[src/rtl/ctrl_pkg.sv]
// Shared types and constants for the control pipeline: per-stage control field
// groups, their bubble values, and the instruction opcodes they are decoded from.
package ctrl_pkg;

  localparam int unsigned CTRL_REG_W = 5;
  localparam int unsigned CTRL_AOP_W = 3;

  typedef struct packed {
    logic                  reg_ds;
    logic [CTRL_AOP_W-1:0] aop;
    logic                  alu_src;
  } ex_ctrl_t;

  typedef struct packed {
    logic branch;
    logic mread;
    logic mwrite;
  } m_ctrl_t;

  typedef struct packed {
    logic mtor;
    logic urw;
  } wb_ctrl_t;

  localparam ex_ctrl_t EX_BUBBLE = '0;
  localparam m_ctrl_t  M_BUBBLE  = '0;
  localparam wb_ctrl_t WB_BUBBLE = '0;

  localparam logic [5:0] OP_RTYPE = 6'b000000;
  localparam logic [5:0] OP_LW    = 6'b100011;
  localparam logic [5:0] OP_SW    = 6'b101011;
  localparam logic [5:0] OP_BEQ   = 6'b000100;
  localparam logic [5:0] OP_ADDI  = 6'b001000;
  localparam logic [5:0] OP_ANDI  = 6'b001100;
  localparam logic [5:0] OP_ORI   = 6'b001101;
  localparam logic [5:0] OP_SLTI  = 6'b001010;

endpackage

[src/rtl/ctrl_pipe_if.sv]
// ID-stage control bundle in, per-stage controls and hazard signals out.
// master = ID stage / environment, slave = ctrl_pipe.
interface ctrl_pipe_if
  import ctrl_pkg::*;
#(
  parameter int unsigned REG_W = CTRL_REG_W,
  parameter int unsigned AOP_W = CTRL_AOP_W
);
  logic             id_valid;
  logic             id_RegDs;
  logic             id_Branch;
  logic             id_MRead;
  logic             id_MtoR;
  logic [AOP_W-1:0] id_AOp;
  logic             id_MWrite;
  logic             id_ALUsrc;
  logic             id_Urw;
  logic [REG_W-1:0] id_rs;
  logic [REG_W-1:0] id_rt;
  logic [REG_W-1:0] id_rd;
  logic             ex_zero;

  logic             ex_RegDs;
  logic             ex_ALUsrc;
  logic [AOP_W-1:0] ex_AOp;
  logic             mem_MRead;
  logic             mem_MWrite;
  logic             mem_pcsrc;
  logic             wb_MtoR;
  logic             wb_Urw;
  logic [REG_W-1:0] wb_wreg;
  logic             stall;
  logic             flush_ifid;

  modport master (
    output id_valid, id_RegDs, id_Branch, id_MRead, id_MtoR, id_AOp, id_MWrite,
           id_ALUsrc, id_Urw, id_rs, id_rt, id_rd, ex_zero,
    input  ex_RegDs, ex_ALUsrc, ex_AOp, mem_MRead, mem_MWrite, mem_pcsrc,
           wb_MtoR, wb_Urw, wb_wreg, stall, flush_ifid
  );

  modport slave (
    input  id_valid, id_RegDs, id_Branch, id_MRead, id_MtoR, id_AOp, id_MWrite,
           id_ALUsrc, id_Urw, id_rs, id_rt, id_rd, ex_zero,
    output ex_RegDs, ex_ALUsrc, ex_AOp, mem_MRead, mem_MWrite, mem_pcsrc,
           wb_MtoR, wb_Urw, wb_wreg, stall, flush_ifid
  );

endinterface

[src/rtl/hazard_detect.sv]
// Combinational load-use stall detection, branch resolution and stall/flush
// arbitration for the control pipeline.
module hazard_detect #(
  parameter int unsigned REG_W = 5
) (
  input  logic             ex_mread,
  input  logic [REG_W-1:0] ex_wreg,
  input  logic             id_valid,
  input  logic [REG_W-1:0] id_rs,
  input  logic [REG_W-1:0] id_rt,
  input  logic             mem_branch,
  input  logic             mem_zero,
  output logic             pcsrc,
  output logic             flush,
  output logic             stall
);

  logic load_use;

  assign pcsrc = mem_branch & mem_zero;
  assign flush = pcsrc;

  // A load into r0 never creates a dependency.
  assign load_use = ex_mread & (ex_wreg != '0) & ((ex_wreg == id_rs) | (ex_wreg == id_rt))
                    & id_valid;

  // Younger instructions are being discarded on a flush, so holding them is pointless.
  assign stall = load_use & ~flush;

endmodule

[src/rtl/ctrl_pipe.sv]
// Carries decoded controls and register fields through ID/EX, EX/MEM and MEM/WB,
// inserting bubbles on invalid issue, load-use stall and branch flush.
module ctrl_pipe
  import ctrl_pkg::*;
#(
  parameter int unsigned REG_W = CTRL_REG_W,
  parameter int unsigned AOP_W = CTRL_AOP_W
) (
  input logic        clk,
  input logic        rst_n,
  ctrl_pipe_if.slave bus
);

  typedef struct packed {
    ex_ctrl_t         ex;
    m_ctrl_t          m;
    wb_ctrl_t         wb;
    logic [REG_W-1:0] rt;
    logic [REG_W-1:0] rd;
  } idex_t;

  typedef struct packed {
    m_ctrl_t          m;
    wb_ctrl_t         wb;
    logic [REG_W-1:0] wreg;
    logic             zero;
  } exmem_t;

  typedef struct packed {
    wb_ctrl_t         wb;
    logic [REG_W-1:0] wreg;
  } memwb_t;

  idex_t  idex_d, idex_q;
  exmem_t exmem_d, exmem_q;
  memwb_t memwb_d, memwb_q;

  logic [REG_W-1:0] ex_wreg;
  logic [AOP_W-1:0] id_aop;  // AOP_W is expected to equal CTRL_AOP_W
  logic             pcsrc;
  logic             flush;
  logic             stall;

  assign id_aop  = bus.id_AOp;
  assign ex_wreg = idex_q.ex.reg_ds ? idex_q.rd : idex_q.rt;

  hazard_detect #(
    .REG_W(REG_W)
  ) u_hazard (
    .ex_mread  (idex_q.m.mread),
    .ex_wreg   (ex_wreg),
    .id_valid  (bus.id_valid),
    .id_rs     (bus.id_rs),
    .id_rt     (bus.id_rt),
    .mem_branch(exmem_q.m.branch),
    .mem_zero  (exmem_q.zero),
    .pcsrc     (pcsrc),
    .flush     (flush),
    .stall     (stall)
  );

  // Controls are only sampled under id_valid so X on an idle ID stage cannot leak in.
  always_comb begin
    idex_d = '0;
    if (bus.id_valid && !stall && !flush) begin
      idex_d.ex.reg_ds  = bus.id_RegDs;
      idex_d.ex.aop     = id_aop;
      idex_d.ex.alu_src = bus.id_ALUsrc;
      idex_d.m.branch   = bus.id_Branch;
      idex_d.m.mread    = bus.id_MRead;
      idex_d.m.mwrite   = bus.id_MWrite;
      idex_d.wb.mtor    = bus.id_MtoR;
      idex_d.wb.urw     = bus.id_Urw;
      idex_d.rt         = bus.id_rt;
      idex_d.rd         = bus.id_rd;
    end
  end

  always_comb begin
    exmem_d = '0;
    if (!flush) begin
      exmem_d.m    = idex_q.m;
      exmem_d.wb   = idex_q.wb;
      exmem_d.wreg = ex_wreg;
      exmem_d.zero = bus.ex_zero;
    end
  end

  always_comb begin
    memwb_d      = '0;
    memwb_d.wb   = exmem_q.wb;
    memwb_d.wreg = exmem_q.wreg;
  end

  always_ff @(posedge clk or negedge rst_n) begin
    if (!rst_n) begin
      idex_q  <= '{ex: EX_BUBBLE, m: M_BUBBLE, wb: WB_BUBBLE, rt: '0, rd: '0};
      exmem_q <= '{m: M_BUBBLE, wb: WB_BUBBLE, wreg: '0, zero: 1'b0};
      memwb_q <= '{wb: WB_BUBBLE, wreg: '0};
    end else begin
      idex_q  <= idex_d;
      exmem_q <= exmem_d;
      memwb_q <= memwb_d;
    end
  end

  assign bus.ex_RegDs   = idex_q.ex.reg_ds;
  assign bus.ex_ALUsrc  = idex_q.ex.alu_src;
  assign bus.ex_AOp     = idex_q.ex.aop;
  assign bus.mem_MRead  = exmem_q.m.mread;
  assign bus.mem_MWrite = exmem_q.m.mwrite;
  assign bus.mem_pcsrc  = pcsrc;
  assign bus.wb_MtoR    = memwb_q.wb.mtor;
  assign bus.wb_Urw     = memwb_q.wb.urw;
  assign bus.wb_wreg    = memwb_q.wreg;
  assign bus.stall      = stall;
  assign bus.flush_ifid = flush;

endmodule

[src/flat_wrapper.sv]
// flat-port wrapper written by rule: the top's interface ports become plain ports
module ctrl_pipe_flat import ctrl_pkg::*;
#(
  parameter int unsigned REG_W = CTRL_REG_W,
  parameter int unsigned AOP_W = CTRL_AOP_W
)
  (clk, rst_n, bus_id_valid, bus_id_RegDs, bus_id_Branch, bus_id_MRead, bus_id_MtoR, bus_id_AOp, bus_id_MWrite, bus_id_ALUsrc, bus_id_Urw, bus_id_rs, bus_id_rt, bus_id_rd, bus_ex_zero, bus_ex_RegDs, bus_ex_ALUsrc, bus_ex_AOp, bus_mem_MRead, bus_mem_MWrite, bus_mem_pcsrc, bus_wb_MtoR, bus_wb_Urw, bus_wb_wreg, bus_stall, bus_flush_ifid);
  ctrl_pipe_if #(.REG_W(REG_W), .AOP_W(AOP_W)) bus_i ();
  input logic clk;
  input logic rst_n;
  input wire logic [$bits(bus_i.id_valid)-1:0] bus_id_valid;
  input wire logic [$bits(bus_i.id_RegDs)-1:0] bus_id_RegDs;
  input wire logic [$bits(bus_i.id_Branch)-1:0] bus_id_Branch;
  input wire logic [$bits(bus_i.id_MRead)-1:0] bus_id_MRead;
  input wire logic [$bits(bus_i.id_MtoR)-1:0] bus_id_MtoR;
  input wire logic [$bits(bus_i.id_AOp)-1:0] bus_id_AOp;
  input wire logic [$bits(bus_i.id_MWrite)-1:0] bus_id_MWrite;
  input wire logic [$bits(bus_i.id_ALUsrc)-1:0] bus_id_ALUsrc;
  input wire logic [$bits(bus_i.id_Urw)-1:0] bus_id_Urw;
  input wire logic [$bits(bus_i.id_rs)-1:0] bus_id_rs;
  input wire logic [$bits(bus_i.id_rt)-1:0] bus_id_rt;
  input wire logic [$bits(bus_i.id_rd)-1:0] bus_id_rd;
  input wire logic [$bits(bus_i.ex_zero)-1:0] bus_ex_zero;
  output wire logic [$bits(bus_i.ex_RegDs)-1:0] bus_ex_RegDs;
  output wire logic [$bits(bus_i.ex_ALUsrc)-1:0] bus_ex_ALUsrc;
  output wire logic [$bits(bus_i.ex_AOp)-1:0] bus_ex_AOp;
  output wire logic [$bits(bus_i.mem_MRead)-1:0] bus_mem_MRead;
  output wire logic [$bits(bus_i.mem_MWrite)-1:0] bus_mem_MWrite;
  output wire logic [$bits(bus_i.mem_pcsrc)-1:0] bus_mem_pcsrc;
  output wire logic [$bits(bus_i.wb_MtoR)-1:0] bus_wb_MtoR;
  output wire logic [$bits(bus_i.wb_Urw)-1:0] bus_wb_Urw;
  output wire logic [$bits(bus_i.wb_wreg)-1:0] bus_wb_wreg;
  output wire logic [$bits(bus_i.stall)-1:0] bus_stall;
  output wire logic [$bits(bus_i.flush_ifid)-1:0] bus_flush_ifid;
  assign bus_i.id_valid = bus_id_valid;
  assign bus_i.id_RegDs = bus_id_RegDs;
  assign bus_i.id_Branch = bus_id_Branch;
  assign bus_i.id_MRead = bus_id_MRead;
  assign bus_i.id_MtoR = bus_id_MtoR;
  assign bus_i.id_AOp = bus_id_AOp;
  assign bus_i.id_MWrite = bus_id_MWrite;
  assign bus_i.id_ALUsrc = bus_id_ALUsrc;
  assign bus_i.id_Urw = bus_id_Urw;
  assign bus_i.id_rs = bus_id_rs;
  assign bus_i.id_rt = bus_id_rt;
  assign bus_i.id_rd = bus_id_rd;
  assign bus_i.ex_zero = bus_ex_zero;
  assign bus_ex_RegDs = bus_i.ex_RegDs;
  assign bus_ex_ALUsrc = bus_i.ex_ALUsrc;
  assign bus_ex_AOp = bus_i.ex_AOp;
  assign bus_mem_MRead = bus_i.mem_MRead;
  assign bus_mem_MWrite = bus_i.mem_MWrite;
  assign bus_mem_pcsrc = bus_i.mem_pcsrc;
  assign bus_wb_MtoR = bus_i.wb_MtoR;
  assign bus_wb_Urw = bus_i.wb_Urw;
  assign bus_wb_wreg = bus_i.wb_wreg;
  assign bus_stall = bus_i.stall;
  assign bus_flush_ifid = bus_i.flush_ifid;
  ctrl_pipe #(.REG_W(REG_W), .AOP_W(AOP_W)) u_core (.clk(clk), .rst_n(rst_n), .bus(bus_i));
endmodule
[config.mk]
export PLATFORM = ihp-sg13g2
export DESIGN_NAME = ctrl_pipe_flat
export DESIGN_NICKNAME = d
export VERILOG_FILES = /design/src/rtl/ctrl_pkg.sv /design/src/rtl/ctrl_pipe_if.sv /design/src/rtl/hazard_detect.sv /design/src/rtl/ctrl_pipe.sv /design/src/flat_wrapper.sv
export SDC_FILE = /design/constraint.sdc
export NUM_CORES = 1
export LEC_CHECK = 0
export ABC_AREA = 1
export BUFFER_PORTS_ARGS = -buffer_cell sg13g2_buf_1
export CELL_PAD_IN_SITES_DETAIL_PLACEMENT = 0
export CELL_PAD_IN_SITES_GLOBAL_PLACEMENT = 1
export CORE_ASPECT_RATIO = 0.5
export CORE_UTILIZATION = 30
export CTS_BUF_LIST = sg13g2_buf_2 sg13g2_buf_4 sg13g2_buf_8
export CTS_CLUSTER_SIZE = 8
export DETAILED_ROUTE_END_ITERATION = 8
export PLACE_DENSITY_LB_ADDON = 0.1
export SETUP_SLACK_MARGIN = 0.3
export SLEW_MARGIN = 20
export SYNTH_ARGS = -nofsm -noshare
export SYNTH_HDL_FRONTEND = slang
export SYNTH_SLANG_ARGS = --single-unit
[constraint.sdc]
create_clock -name clk -period 1.3 [get_ports clk]
set_input_delay 0.13 -clock clk [delete_from_list [all_inputs] [get_ports clk]]
set_output_delay 0.13 -clock clk [all_outputs]
set_load 0.02 [all_outputs]
# Word level (Yosys, flattened, before mapping)
# Index checks and enable logic that the tools add are counted.
dict set report classes {
  add_sub_neg 0
  mul 0
  n_div 0
  n_lt_le_gt_ge 0
  n_eq_ne 2
  shift 0
  muxes 3
  bitwise 7
  n_reduce_logical 5
}
# operator count
set ops {}
lappend ops {{$mux 20} 1}
lappend ops {{$mux 11} 1}
lappend ops {{$eq 5x5->1} 2}
lappend ops {{$and 1x1->1} 5}
lappend ops {{$mux 5} 1}
lappend ops {{$reduce_bool 5->1} 1}
lappend ops {{$logic_and 1x1->1} 2}
lappend ops {{$logic_not 1->1} 2}
lappend ops {{$not 1->1} 1}
lappend ops {{$or 1x1->1} 1}
dict set report word_totals {
  ff_bits 38
  latchBits 0
  mem_bits_rw 0
  romBits 0
  input_bits 29
  out_inout_bits 17
  elab_cells 37
  memories 0
}

# Depth between registers and ports, before layout
# Gate-level depths: netlist of run 1.
dict set report logic_depth {
  ltp_word 10
  ltp_mapped 12
  depth_no_buf 11
}

# Hierarchy
# From an unflattened synthesis of run 1, not the netlist that was laid out.
dict set report unflattened {
  hier_cells 124
  area_unflattened_um2 2723.4
}
# module n_inst cells_each area_each_um2 seq_area_each_um2
set by_module_without_submodules {}
lappend by_module_without_submodules {ctrl_pipe 1 93 2429.5 1861.6}
lappend by_module_without_submodules {hazard_detect 1 31 293.9 0.0}

# Worst setup path after synthesis of run 1
# No wires, ideal clock.
dict set report synth_path {
  path_kind {reg-to-reg}
  startpoint {register u_core.idex_q (netlist bit u_core.bus.ex_RegDs)}
  endpoint {register u_core.idex_q (netlist bit u_core.bus.ex_ALUsrc)}
  setup_time_ps 118
  t_arrival_ps 979
  t_required_ps 1182
  path_slack_ps 202
  path_stages_with_launch 12
  n_path_buf 1
  period_less_slack_ps 1098
  path_cell_list {dfrbpq_1 nand2_1 nand2_2 nand2b_1 nand2_1 nor2_1 nand3_1 nand2_1 nand2_2 nand2_2 buf_8 nor2b_2}
}
# element line
set synth_lines {}
lappend synth_lines {{start: declaration} ctrl_pipe.sv:34} ;# idex_t idex_d, idex_q;
lappend synth_lines {{start signal: assignment} ctrl_pipe.sv:97} ;# idex_q <= '{ex: EX_BUBBLE, m: M_BUBBLE, wb: WB_BUBBLE, rt: '0, rd: '0};
lappend synth_lines {{start signal: assignment} ctrl_pipe.sv:101} ;# idex_q <= idex_d;

# Worst setup path in the final report of run 1
dict set report layout_path {
  startpoint {register u_core.idex_q (netlist bit u_core.bus.ex_RegDs)}
  endpoint {output bus_stall}
}
dict set report layout_via {
  elab_chain_cells 6
  elab_cells_between_ends 9
  cone_classes {2 x eq/ne; 1 x mux; 5 x bitwise; 1 x reduce/logical}
}
# element line
set layout_lines {}
lappend layout_lines {{$mux 5 (*)} ctrl_pipe.sv:45} ;# assign ex_wreg = idex_q.ex.reg_ds ? idex_q.rd : idex_q.rt;
lappend layout_lines {{$eq 5x5->1 / $reduce_bool 5->1 (equally long branches)} hazard_detect.sv:24} ;# assign load_use = ex_mread & (ex_wreg != '0) & ((ex_wreg == id_rs) | (ex_wreg == id_rt))
lappend layout_lines {{$or 1x1->1 / $and 1x1->1 (equally long branches)} hazard_detect.sv:24}
lappend layout_lines {{$and 1x1->1 (*)} hazard_detect.sv:24}
lappend layout_lines {{$and 1x1->1 (*)} hazard_detect.sv:25} ;# & id_valid;
lappend layout_lines {{$and 1x1->1 (*)} hazard_detect.sv:28} ;# assign stall = load_use & ~flush;
lappend layout_lines {{end: declaration} flat_wrapper.sv:33} ;# output wire logic [$bits(bus_i.stall)-1:0] bus_stall;
# Every way passes the cells marked *; elsewhere a longest branch is shown, timed or not.

==> run summary, run 1 <==
The fraction of power spent switching nets came out at 0.1637. The checks that failed: setup timing. The nature of the critical path startpoint is a flop. The count of maximum capacitance violations came out at 0. The flow ran to the end, but the final reports show violations. The number of nets in the finished design came out at 245. The endpoint of the worst setup timing path is bus_stall. The number of antenna violations at the first check in global routing came out at 0.

The number of cells in the design after placement came out at 185. In the global route stage, overall resource usage came out at 0.04401. The start point of the critical path is u_core.bus.ex_RegDs. The net count after synthesis is 164. The total number of vias is 1121. After synthesis, the largest family of logic cells by area is simple AND/OR/NAND/NOR gates. In this run the horizontal extent of the chip is 172.4 um.

The total of hold buffers inserted after clock tree synthesis came out at 0. Dividing the final minimum period by the clock period gives 1.025. The vias per cell came out at 5.072. The via count of the first global-routing pass was 1169. Summed over all instances, the cell type with the most area after synthesis is sg13g2_dfrbpq_1.

The count of pins over their slew limit came out at 0. After synthesis, the share of cell area in mux cells is 0. Of the total synthesized cell area, the portion taken by XOR and XNOR cells is 0.01025. The mean instance size in the synthesized netlist is 20.98 um2. The peak ir drop on the vdd network is 8.223 mV. The number of hold violations in the final report is 0. At the end of routability-driven placement, the weighted congestion stood at 0.4913. The critical path start-end classification is reg -> out.

The fraction of power consumed by sequential logic is 0.664. The class of the tightest hold or removal check is in -> reg. The final worst-path setup slack is -0.03224 ns. The maximum number of buffers from clock root to sink is 2. For this run, design rule violations remaining after detail routing come to 0. The slew at the pin closest to its max-slew limit is 0.2085 ns.

The antenna diode count is 0. The height of the die is 103.7 um. The clock buffer count from CTS came out at 9. The number of standard cells after synthesis came out at 135. Of the synthesized area, sequential elements account for 0.6573. The detailed-router iteration count before antenna repair came out at 4.

After the flow finishes, the layout carries non-filler instances totaling 221. The fraction of the mapped netlist area in compound gates is 0.02305. The post-route core utilization is 0.4147. The total number of H-tree levels came out at 3.

The distinct cell type count after synthesis came out at 18. The growth of design area from synthesis to finish is 28.70%. Synthesis inferred 38 register bits. The number of cells on the worst reg-to-reg path came out at 13.

The worst setup slack for register-to-register paths is -0.02 ns. Yosys attributes the largest share of cell area to sg13g2_dfrbpq_1 66%, sg13g2_nor2b_2 9.0%, sg13g2_nand2_2 5.4%. The smallest clock period supported by the final layout is computed as 1.332 ns. The data required time of the critical path came out at 1.17 ns. The count of nets left with antenna violations after detail routing is 0.

In the final layout, the share of cells above drive strength 1 is 0.3303. The power density over the cells came out at 691.4 mW/mm2. The routed length per placed instance came out at 24.21 um. The worst pin sits at a relative slew slack of 0.9169. The CTS clock-pin slew for the worst setup and hold paths came out at 0.05 ns. The remaining global-route overflow is 0. The count of pins on the block boundary is 46. The worst path arrival time is 1.20 ns.

The leakage power total is 341.3 nW. The core footprint came out at 0.008791 mm2. For this floorplan the total number of well-tap instances is 0. The count of standard-cell rows came out at 17. The area of the mapped netlist came out at 0.002832 mm2.

The initial standard-cell utilization of the core came out at 0.3222. The later-pin clock latency in the skew report is 0.23 ns. STA classifies the critical path endpoint as an output pin.

Based on the critical path, the design can be clocked at up to 0.7506 GHz. The total wirelength of the detailed-routed design came out at 5351 um. The global-route wire length before repair came out at 8236 um. Setup repair after global routing could not meet its margin everywhere. The maximum number of pins on one net before global-route repair came out at 9. CTS placed an instance of sg13g2_buf_4 at the clock tree root. The die outline area is 0.01788 mm2. The final-report setup violation count is 18. The number of warning messages in the yosys log is 1. The number of max-fanout violations in the final report is 0. TritonCTS built the clock tree.

Detailed placement ended at an HPWL of 3916 um. The clock share of power is 0.242. In this run, the number of DRC markers left after iteration 0 of detailed routing was 67. The power share of the combinational group is 0.094. The final-layout worst hold slack is 0.05224 ns. The total internal power came out at 2.107 mW.

Of the total synthesized cell area, the portion taken by AND, OR, NAND and NOR gates is 0.2684. The count of buffers inserted at the top-level ports is 45. Along the worst path, the maximum fanout reaches 6. For this design, the sink count on the clock tree is 38. The worst register-to-register path begins at u_core.bus.ex_RegDs. The worst register-to-register path ends at u_core.idex_q[1]. The post-place setup slack came out at 0.04331 ns.

The fraction of synthesized cell area taken by the top area cell type came out at 0.6573. The worst-case clock skew came out at 0.01269 ns. For this design the total switching power over the nets is 0.4126 mW.
[how the worst min path moves through the flow]
stage	start	endpoint	cells past startpoint
after floorplan	u_core.exmem_q[7]	u_core.bus.wb_MtoR	0
after global placement	u_core.exmem_q[7]	u_core.bus.wb_MtoR	0
after detailed placement	u_core.exmem_q[7]	u_core.bus.wb_MtoR	0
after CTS	bus_id_MWrite	u_core.idex_q[12]	2
after global routing	bus_id_rd[4]	u_core.idex_q[4]	2
final	bus_id_rd[4]	u_core.idex_q[4]	2
[kinds of logic after synthesis]
| family | after synthesis |
|---|---|
| AND/OR/NAND/NOR | 76 |
| buffers and inverters | 12 |
| AO/OA/AOI/OAI | 7 |
| XOR/XNOR | 2 |
| flip-flops | 38 |
[final cells by class]
type                    count  area, um2
clock buffers              14      176.0
clock inverters             2      10.89
fillers                   551       5146
inverters                   5      34.47
multi-input cells          85      881.8
flip-flops and latches     38       1863
repair buffers             77      678.6
[metal layers]
layer	vias up	wire, um	GRT usage	share of wire
Metal1	624	-	-	-
Metal2	464	2811	0.1090	0.53
Metal3	33	2381	0.07100	0.44
Metal4	0	159	0	0.030
Metal5	-	0	0	0
[synthesized netlist by cell type]
cell type,count
sg13g2_inv_1,4
sg13g2_nor2b_2,20
sg13g2_inv_4,1
sg13g2_buf_8,2
sg13g2_a21oi_1,6
sg13g2_buf_1,5
sg13g2_nand3_1,10
sg13g2_a22oi_1,1
sg13g2_nand2_1,13
sg13g2_xor2_1,1
sg13g2_nor2b_1,7
sg13g2_dfrbpq_1,38
sg13g2_nand2b_2,1
sg13g2_nor3_1,1
sg13g2_nor2_1,5
sg13g2_xnor2_1,1
sg13g2_nand2b_1,5
sg13g2_nand2_2,14
[worst max-delay path, cell delays in order, from the launching register on]
cell	delay [ns]
sg13g2_dfrbpq_2	0.24
sg13g2_buf_1	0.10
sg13g2_nand2_2	0.09
sg13g2_nand3_1	0.07
sg13g2_nand2_1	0.06
sg13g2_nor2_1	0.08
sg13g2_nand3_1	0.09
sg13g2_nand2_1	0.07
sg13g2_nand2_2	0.06
sg13g2_inv_2	0.04
sg13g2_buf_8	0.07
[state kept, by name, indices dropped and copies added, names as in the netlist]
signal	cells
u_core.bus.ex_ALUsrc	1
u_core.bus.ex_RegDs	1
u_core.bus.mem_MRead	1
u_core.bus.mem_MWrite	1
u_core.bus.wb_MtoR	1
u_core.bus.ex_AOp	3
u_core.idex_q	15
u_core.bus.wb_wreg	5
u_core.bus.wb_Urw	1
u_core.exmem_q	9
[power by group through the flow]
stage | clock network, mW | logic, mW | registers (mW)
finish | 0.610 | 0.237 | 1.67
global route | 0.686 | 0.262 | 1.67
CTS | 0.633 | 0.222 | 1.67
detailed placement | 0 | 0.196 | 1.69
global placement | 0 | 0.197 | 1.69
floorplan | 0 | 0.111 | 1.70
[per-stage QoR]
stage	setup TNS, ns	instance area, um2	power, mW
floorplan	0	2834	1.814
global placement	0	3173	1.887
detailed placement	0	3173	1.886
CTS	0	3527	2.528
global route	-2.001	3645	2.623
finish	-0.2227	3645	2.520
[cells in the final DEF (no fill, tap or decap), drive strengths merged]
cell / netlist / final
nor2: 5 / 5
nor2b: 27 / 27
dfrbpq: 38 / 38
nand3: 10 / 10
a21oi: 6 / 6
nand2b: 6 / 6
nand2: 27 / 27
buf: 7 / 91
a22oi: 1 / 1
inv: 5 / 7
xnor2: 1 / 1
xor2: 1 / 1
nor3: 1 / 1
[repair_timing]
action                                  CTS  global route
pin swaps                                 3             7
setup buffers                             8            12
resized for setup                        19             8
gates cloned                              0             0
endpoints found under the setup margin   21            23
(Power assumes the default switching activity.)
==> run 2, diff against run 1 <==
==> constraint.sdc (replaced) <==
create_clock -name clk -period 1.4 [get_ports clk]
set_input_delay 0.14 -clock clk [delete_from_list [all_inputs] [get_ports clk]]
set_output_delay 0.14 -clock clk [all_outputs]
set_load 0.02 [all_outputs]
==> run 2 against run 1 <==
The run now ends clean; first-iteration DRC count grew 3.0%; setup slack gained 0.12 ns; die area is the same; clock skew shrank 0.0070 ns; sequential power shrank 7%; register-to-register slack gained 0.13 ns; global-route usage grew 0.11 points; critical path depth grew 1; flip-flop and latch count is the same; clock power shrank 20%; design area shrank 1.2%; largest power group unchanged.
==> run summary, run 2 (synthesized netlist as in run 1, its figures left out) <==
The worst hold path depth came out at 2 (unchanged). The total power is 2.252 mW (was 2.520 mW). The global router's overall resource usage is 0.04507 (was 0.04401). The CTS clock-pin slew for the worst setup and hold paths came out at 0.04 ns (was 0.05 ns).

The maximum number of buffers from clock root to sink is 2 (unchanged). The remaining global-route overflow is 0 (unchanged). The initial standard-cell utilization of the core is 0.3222 (unchanged).

The sum of Metal4 wire segment lengths after detailed routing is 70 um (was 159 um). The number of antenna violations at the first check in global routing is 0 (unchanged). The final-report setup violation count came out at 0 (was 18). The total internal power came to 1.883 mW (was 2.107 mW). The clock share of power is 0.216 (was 0.242).

The count of maximum capacitance violations came out at 0 (unchanged). The timing-limited maximum frequency is 0.7592 GHz. The start point of the critical path is u_core.bus.ex_RegDs (unchanged). The part of the cycle the worst path needs came out at 0.9408.

The total of hold buffers inserted after clock tree synthesis came out at 0 (unchanged). The endpoint type of the worst setup path is an output pin (unchanged). The number of flip-flops under the largest register name is 15 (unchanged). The data required time of the critical path is 1.26 ns (was 1.17 ns).

The DRC violations left is 0 (unchanged). The count of nets left with antenna violations after detail routing came out at 0 (unchanged). The core footprint is 0.008791 mm2 (unchanged). The proportion of layout cells with a drive suffix above 1 is 0.3136 (was 0.3303). The power dissipated by switching net loads is 0.3689 mW (was 0.4126 mW). The peak ir drop on the vdd network is 10.83 mV (was 8.223 mV). The normalized max-slew margin is 0.9050 (was 0.9169). The total number of vias is 1129 (was 1121). The endpoint with the worst hold slack is u_core.idex_q[1] (was u_core.idex_q[4]). Status: finished clean (was finished, violations left). The number of hold violations in the final report came out at 0 (unchanged).

The top register by number of flip-flops is u_core.idex_q (unchanged). The leading cell type in the layout, fill and taps excluded is sg13g2_buf_1 (unchanged). The height of the die is 103.7 um (unchanged). The Metal3 wirelength from detailed routing came out at 2683 um (was 2381 um). The startpoint of the worst hold path is bus_id_rd[1] (was bus_id_rd[4]). The slew at the pin closest to its max-slew limit is 0.2381 ns (was 0.2085 ns). The detailed placer's ending HPWL came out at 4041 um (was 3916 um). The fraction of power spent switching nets came to 0.1638 (was 0.1637). The post-place setup slack came out at 0.1469 ns (was 0.04331 ns). The number of cells on the worst reg-to-reg path came out at 13 (unchanged).

The class of the tightest hold or removal check was in -> reg (unchanged). The total number of H-tree levels came to 3 (unchanged). The count of standard-cell rows is 17 (unchanged).

The worst-case clock skew is 0.005680 ns (was 0.01269 ns). The total wirelength of the detailed-routed design came out at 5465 um (was 5351 um). The routed length per placed instance was 24.84 um (was 24.21 um).

The number of max-fanout violations in the final report came to 0 (unchanged). The later-pin clock latency in the skew report is 0.23 ns (about the same). The number of nets in the finished design came out at 249 (was 245).

The count of pins on the block boundary came out at 46 (unchanged). The chip width is 172.4 um (unchanged). The growth of design area from synthesis to finish is 27.16% (was 28.70%). The startpoint of the worst register-to-register path was u_core.bus.ex_RegDs (unchanged). The tap cell instance count is 0 (unchanged). The fraction of power consumed by sequential logic is 0.690 (was 0.664). The clock tree from TritonCTS is done (unchanged). The vias per cell is 5.132 (was 5.072). The nature of the critical path startpoint is a flop (unchanged). The library cell used as clock root buffer is sg13g2_buf_4 (unchanged).

The power share of the combinational group is 0.094 (about the same). The critical path start-end classification is reg -> out (unchanged). The count of pins over their slew limit is 0 (unchanged). The post-route core utilization came out at 0.4097 (was 0.4147).

The time the worst path needs with I/O delays and setup came out at 1.317 ns. The maximum number of pins on one net before global-route repair came out at 9 (unchanged). Most frequent cells in the layout: 67 x sg13g2_buf_1, 37 x sg13g2_dfrbpq_1, 20 x sg13g2_nor2b_2 (was 62 x sg13g2_buf_1, 37 x sg13g2_dfrbpq_1, 20 x sg13g2_nor2b_2). The DRC marker count from the first detailed-route iteration came out at 69 (was 67). The clock sink total came out at 38 (unchanged). The worst path arrival time is 1.18 ns (was 1.20 ns). The power density over the cells came to 625.4 mW/mm2 (was 691.4 mW/mm2). Setup repair after global routing missed its margin: yes (unchanged).

The detailed-router iteration count before antenna repair came out at 4 (unchanged). The clock buffer count from CTS is 9 (unchanged). The count of buffers inserted at the top-level ports came out at 45 (unchanged).

The leakage power total is 339.0 nW (was 341.3 nW). The global-route wire length before repair was 8366 um (was 8236 um). The die outline area came to 0.01788 mm2 (unchanged). The antenna diode count came to 0 (unchanged). The via count of the first global-routing pass came to 1248 (was 1169). The maximum fanout along the worst path is 7 (was 6). The final-layout worst hold slack is 0.06258 ns (was 0.05224 ns). The length of routed wiring on Metal2 came out at 2711 um (was 2811 um).

The endpoint of the most critical register-to-register path is u_core.exmem_q[4] (was u_core.idex_q[1]). The worst setup slack for register-to-register paths is 0.11 ns (was -0.02 ns). The final worst-path setup slack came to 0.08283 ns (was -0.03224 ns). The final weighted congestion of routability-driven global placement is 0.4874 (was 0.4913).
run 2: changes by cell type in the layout (fill, tap and decap cells not counted), sizes merged:
cell	previous run	this run
buf	91	90
run 2: timing repair:
action / 4_1_cts / 5_1_grt
endpoints found under the setup margin: 20 / 24
gates resized for setup: 16 / 13
gates cloned: 0 / 0
setup buffers: 21 / 4
pin swaps: 4 / 9
run 2: metal layers:
layer / track usage / vias to the layer above / share of wire
Metal5: 0 / - / 0
Metal4: 0 / 0 / 0.013
Metal3: 0.07796 / 12 / 0.49
Metal2: 0.1049 / 499 / 0.50
Metal1: - / 618 / -
run 2: area by class of cell:
class,instances,area [um2]
clock inverter,2,10.89
timing repair buffer,81,671.3
fill,572,5189
clock buffer,9,130.6
inverter,5,34.47
multi-input combinational,85,890.9
sequential,38,1863
run 2: worst max-delay path, cell delays in order, from the launching register on:
cell             delay [ns]
sg13g2_dfrbpq_2        0.24
sg13g2_inv_4           0.07
sg13g2_nand2_2         0.07
sg13g2_nand2_2         0.07
sg13g2_nand2b_1        0.05
sg13g2_nand2_1         0.05
sg13g2_nor2_1          0.06
sg13g2_nand3_1         0.10
sg13g2_nand2_1         0.06
sg13g2_nand2_2         0.06
sg13g2_inv_2           0.04
sg13g2_buf_8           0.07
run 2: power by group through the flow:
stage / Clock, mW / Combinational [mW] / Sequential, mW
3_5_place_dp: 0 / 0.182 / 1.57
4_1_cts: 0.510 / 0.206 / 1.55
2_1_floorplan: 0 / 0.103 / 1.58
3_3_place_gp: 0 / 0.184 / 1.57
5_1_grt: 0.550 / 0.237 / 1.56
6_report: 0.486 / 0.212 / 1.55
run 2: how the worst max path moves through the flow:
stage	endpoint	slack [ns]	cells after the start
after floorplan	u_core.bus.ex_ALUsrc	0.30	11
after global placement	u_core.idex_q[6]	0.13	10
after detailed placement	u_core.bus.ex_AOp[0]	0.15	10
after CTS	bus_stall	0.10	10
after global routing	bus_stall	-0.03	11
final	bus_stall	0.08	11
run 2: metrics by stage:
step	instances	setup TNS (ns)	instance area [um2]
3_3_place_gp	184	0	3159
3_5_place_dp	184	0	3159
2_1_floorplan	135	0	2832
4_1_cts	216	0	3536
5_1_grt	220	-0.02654	3602
6_report	220	0	3602
==> run 3, diff against run 2 <==
--- a/config.mk
+++ b/config.mk
@@ -9,12 +9,13 @@
 export BUFFER_PORTS_ARGS = -buffer_cell sg13g2_buf_1
 export CELL_PAD_IN_SITES_DETAIL_PLACEMENT = 0
 export CELL_PAD_IN_SITES_GLOBAL_PLACEMENT = 1
-export CORE_ASPECT_RATIO = 0.5
-export CORE_UTILIZATION = 30
+export CORE_UTILIZATION = 43
 export CTS_BUF_LIST = sg13g2_buf_2 sg13g2_buf_4 sg13g2_buf_8
 export CTS_CLUSTER_SIZE = 8
 export DETAILED_ROUTE_END_ITERATION = 8
 export PLACE_DENSITY_LB_ADDON = 0.1
+export RECOVER_POWER = 25
+export REMOVE_ABC_BUFFERS = 1
 export SETUP_SLACK_MARGIN = 0.3
 export SLEW_MARGIN = 20
 export SYNTH_ARGS = -nofsm -noshare
==> run 3 against run 2 <==
Sequential power about the same; total power decreased by 1.1%; design area decreased by 1.7%; sequential share of layout area increased by 0.87 points; first-iteration DRC count decreased by 62%; critical path depth decreased by 1; utilization increased by 14 points; via count decreased by 5.4%; clock power decreased by 4.3%; critical path type unchanged; highest routed layer unchanged; maximum frequency increased by 1.2%.
==> run summary, run 3 (synthesized netlist as in run 1, its figures left out) <==
The core footprint came out at 0.006401 mm2 (was 0.008791 mm2). The worst-case clock skew came out at 0.003580 ns (was 0.005680 ns). The antenna diode count was 0 (unchanged). The total number of H-tree levels came out at 3 (unchanged).

The CTS clock-pin slew for the worst setup and hold paths is 0.04 ns (about the same). The global router's overall resource usage is 0.04923 (was 0.04507). The chip width is 116.2 um (was 172.4 um). The proportion of layout cells with a drive suffix above 1 is 0.3160 (was 0.3136). The nature of the critical path startpoint is a flop (unchanged).

The endpoint of the worst setup timing path is bus_stall (unchanged). The count of standard-cell rows came to 21 (was 17). Most frequent cells in the layout: 63 x sg13g2_buf_1, 37 x sg13g2_dfrbpq_1, 20 x sg13g2_nand2_2, 20 x sg13g2_nor2b_2, 10 x sg13g2_nand3_1 (was 67 x sg13g2_buf_1, 37 x sg13g2_dfrbpq_1, 20 x sg13g2_nor2b_2). The start point of the critical path is u_core.bus.ex_RegDs (unchanged).

The class of the tightest hold or removal check is in -> reg (unchanged). The peak ir drop on the vdd network is 5.680 mV (was 10.83 mV). The endpoint type of the worst setup path is an output pin (unchanged). The maximum fanout along the worst path was 6 (was 7). The post-route core utilization is 0.5533 (was 0.4097).

The slew at the pin closest to its max-slew limit came out at 0.2081 ns (was 0.2381 ns). The timing-limited maximum frequency came out at 0.7685 GHz (was 0.7592 GHz). The data required time of the critical path is 1.26 ns (about the same).

The maximum number of pins on one net before global-route repair came out at 9 (unchanged). The total wirelength of the detailed-routed design came out at 4667 um (was 5465 um). The count of pins on the block boundary was 46 (unchanged). The height of the die was 116.2 um (was 103.7 um). The via count of the first global-routing pass is 1117 (was 1248).

The leading cell type in the layout, fill and taps excluded is sg13g2_buf_1 (unchanged). CP cell instances: buf_2, nand2_2, nand2_2, buf_1, a22oi_1, nand3_1, nand2_1, nand2_2, inv_2, buf_8 (was inv_4, nand2_2, nand2_2, nand2b_1, nand2_1, nor2_1, nand3_1, nand2_1, nand2_2, inv_2, buf_8). The count of pins over their slew limit came to 0 (unchanged). The number of nets in the finished design is 241 (was 249).

The DRC violations left came out at 0 (unchanged). Setup repair after global routing missed its margin: yes (unchanged). The vias per cell came to 5.038 (was 5.132). The time the worst path needs with I/O delays and setup is 1.301 ns (was 1.317 ns). The accumulated negative setup slack came to 0 ns (unchanged).

The maximum single-stage delay on the critical path is 0.21 ns (was 0.24 ns). The remaining global-route overflow is 0 (unchanged). The growth of design area from synthesis to finish was 25.05% (was 27.16%). The clock tree from TritonCTS was done (unchanged). The final-report setup violation count is 0 (unchanged). The count of maximum capacitance violations came to 0 (unchanged). The part of the cycle the worst path needs was 0.9294 (was 0.9408). The top register by number of flip-flops is u_core.idex_q (unchanged).

The number of cells on the worst reg-to-reg path is 12 (was 13). The total number of vias came out at 1068 (was 1129). The power density over the cells is 628.7 mW/mm2 (was 625.4 mW/mm2). The later-pin clock latency in the skew report is 0.22 ns (was 0.23 ns). The count of nets left with antenna violations after detail routing came to 0 (unchanged). The number of antenna violations at the first check in global routing came out at 0 (unchanged). The startpoint of the worst register-to-register path is u_core.bus.ex_RegDs (unchanged).

The routed length per placed instance is 22.01 um (was 24.84 um). The DRC marker count from the first detailed-route iteration came to 26 (was 69). The worst setup slack for register-to-register paths is 0.14 ns (was 0.11 ns).

The clock buffer count from CTS was 9 (unchanged). The master of the slowest instance on the critical path was sg13g2_dfrbpq_2 (unchanged). The worst path arrival time came out at 1.16 ns (was 1.18 ns). The initial standard-cell utilization of the core is 0.4425 (was 0.3222). The library cell appearing most often on the critical path is sg13g2_nand2_2 (unchanged).

The die outline area came out at 0.01349 mm2 (was 0.01788 mm2). The critical path start-end classification is reg -> out (unchanged). The number of max-fanout violations in the final report came to 0 (unchanged). Status: finished clean (unchanged). The final weighted congestion of routability-driven global placement was 0.5389 (was 0.4874).

The maximum number of buffers from clock root to sink is 2 (unchanged). The normalized max-slew margin is 0.9170 (was 0.9050). The leakage power total came out at 193.7 nW (was 339.0 nW). The library cell used as clock root buffer is sg13g2_buf_4 (unchanged). The tap cell instance count is 0 (unchanged). The detailed placer's ending HPWL came to 3556 um (was 4041 um). The clock sink total is 38 (unchanged). The detailed-router iteration count before antenna repair came to 4 (unchanged). The filler cell count in the final layout came out at 379 (was 572). The endpoint of the most critical register-to-register path is u_core.idex_q[8] (was u_core.exmem_q[4]).

The count of buffers inserted at the top-level ports is 45 (unchanged). The number of hold violations in the final report was 0 (unchanged). The number of flip-flops under the largest register name is 15 (unchanged). The global-route wire length before repair came out at 7027 um (was 8366 um).
run 3: repair_timing:
action,4_1_cts,5_1_grt
pin swaps,2,11
setup buffers,6,13
endpoints found under the setup margin,21,21
gates resized for setup,5,19
hold buffers,0,0
run 3: per-stage QoR:
step / cells / power, mW / instance area [um2] / setup WS [ns] / hold WS, ns
after detailed placement: 182 / 1.747 / 3153 / 0.1094 / 0.1842
after global placement: 182 / 1.746 / 3153 / 0.1447 / 0.1846
after CTS: 199 / 2.219 / 3364 / 0.1057 / 0.05888
after floorplan: 128 / 1.673 / 2749 / 0.1478 / 0.1836
final: 212 / 2.227 / 3542 / 0.09880 / 0.06749
after global routing: 212 / 2.302 / 3542 / 0.01958 / 0.05662
run 3: worst min-delay path by stage:
stage	startpoint	endpoint	slack, ns	cells after the start
after floorplan	u_core.exmem_q[7]	u_core.bus.wb_MtoR	0.18	0
after global placement	u_core.exmem_q[7]	u_core.bus.wb_MtoR	0.18	0
after detailed placement	u_core.exmem_q[7]	u_core.bus.wb_MtoR	0.18	0
after CTS	bus_ex_zero	u_core.exmem_q[0]	0.06	2
after global routing	bus_id_RegDs	u_core.bus.ex_RegDs	0.06	2
final	bus_ex_zero	u_core.exmem_q[0]	0.07	2
run 3: worst max-delay path, delay by kind of cell, from the launching register on:
| kind | cells | cell delay [ns] |
|---|---|---|
| AOI/OAI and AO/OA | 1 | 0.08 |
| buffers and inverters | 4 | 0.28 |
| and+or+nand+nor | 5 | 0.35 |
| DFF | 1 | 0.21 |
run 3: metal layers:
layer	GRT usage	vias to the layer above	routed length, um
Metal1	-	605	-
Metal3	0.07594	16	1994
Metal2	0.1268	447	2571
Metal4	0.001054	0	101
Metal5	0	-	0
run 3: report_power, final:
group / internal, mW / switching (mW)
clock network: 0.239 / 0.225
registers: 1.54 / 0.0112
logic: 0.0994 / 0.109
run 3: final cells by class:
type / instances / area, um2 / share of cell area
Clock inverter: 2 / 10.89 / 0.003074
Timing Repair Buffer: 73 / 606.0 / 0.1711
Multi-Input combinational cell: 85 / 896.3 / 0.2531
Clock buffer: 9 / 130.6 / 0.03689
Inverter: 5 / 34.47 / 0.009734
Sequential cell: 38 / 1863 / 0.5261
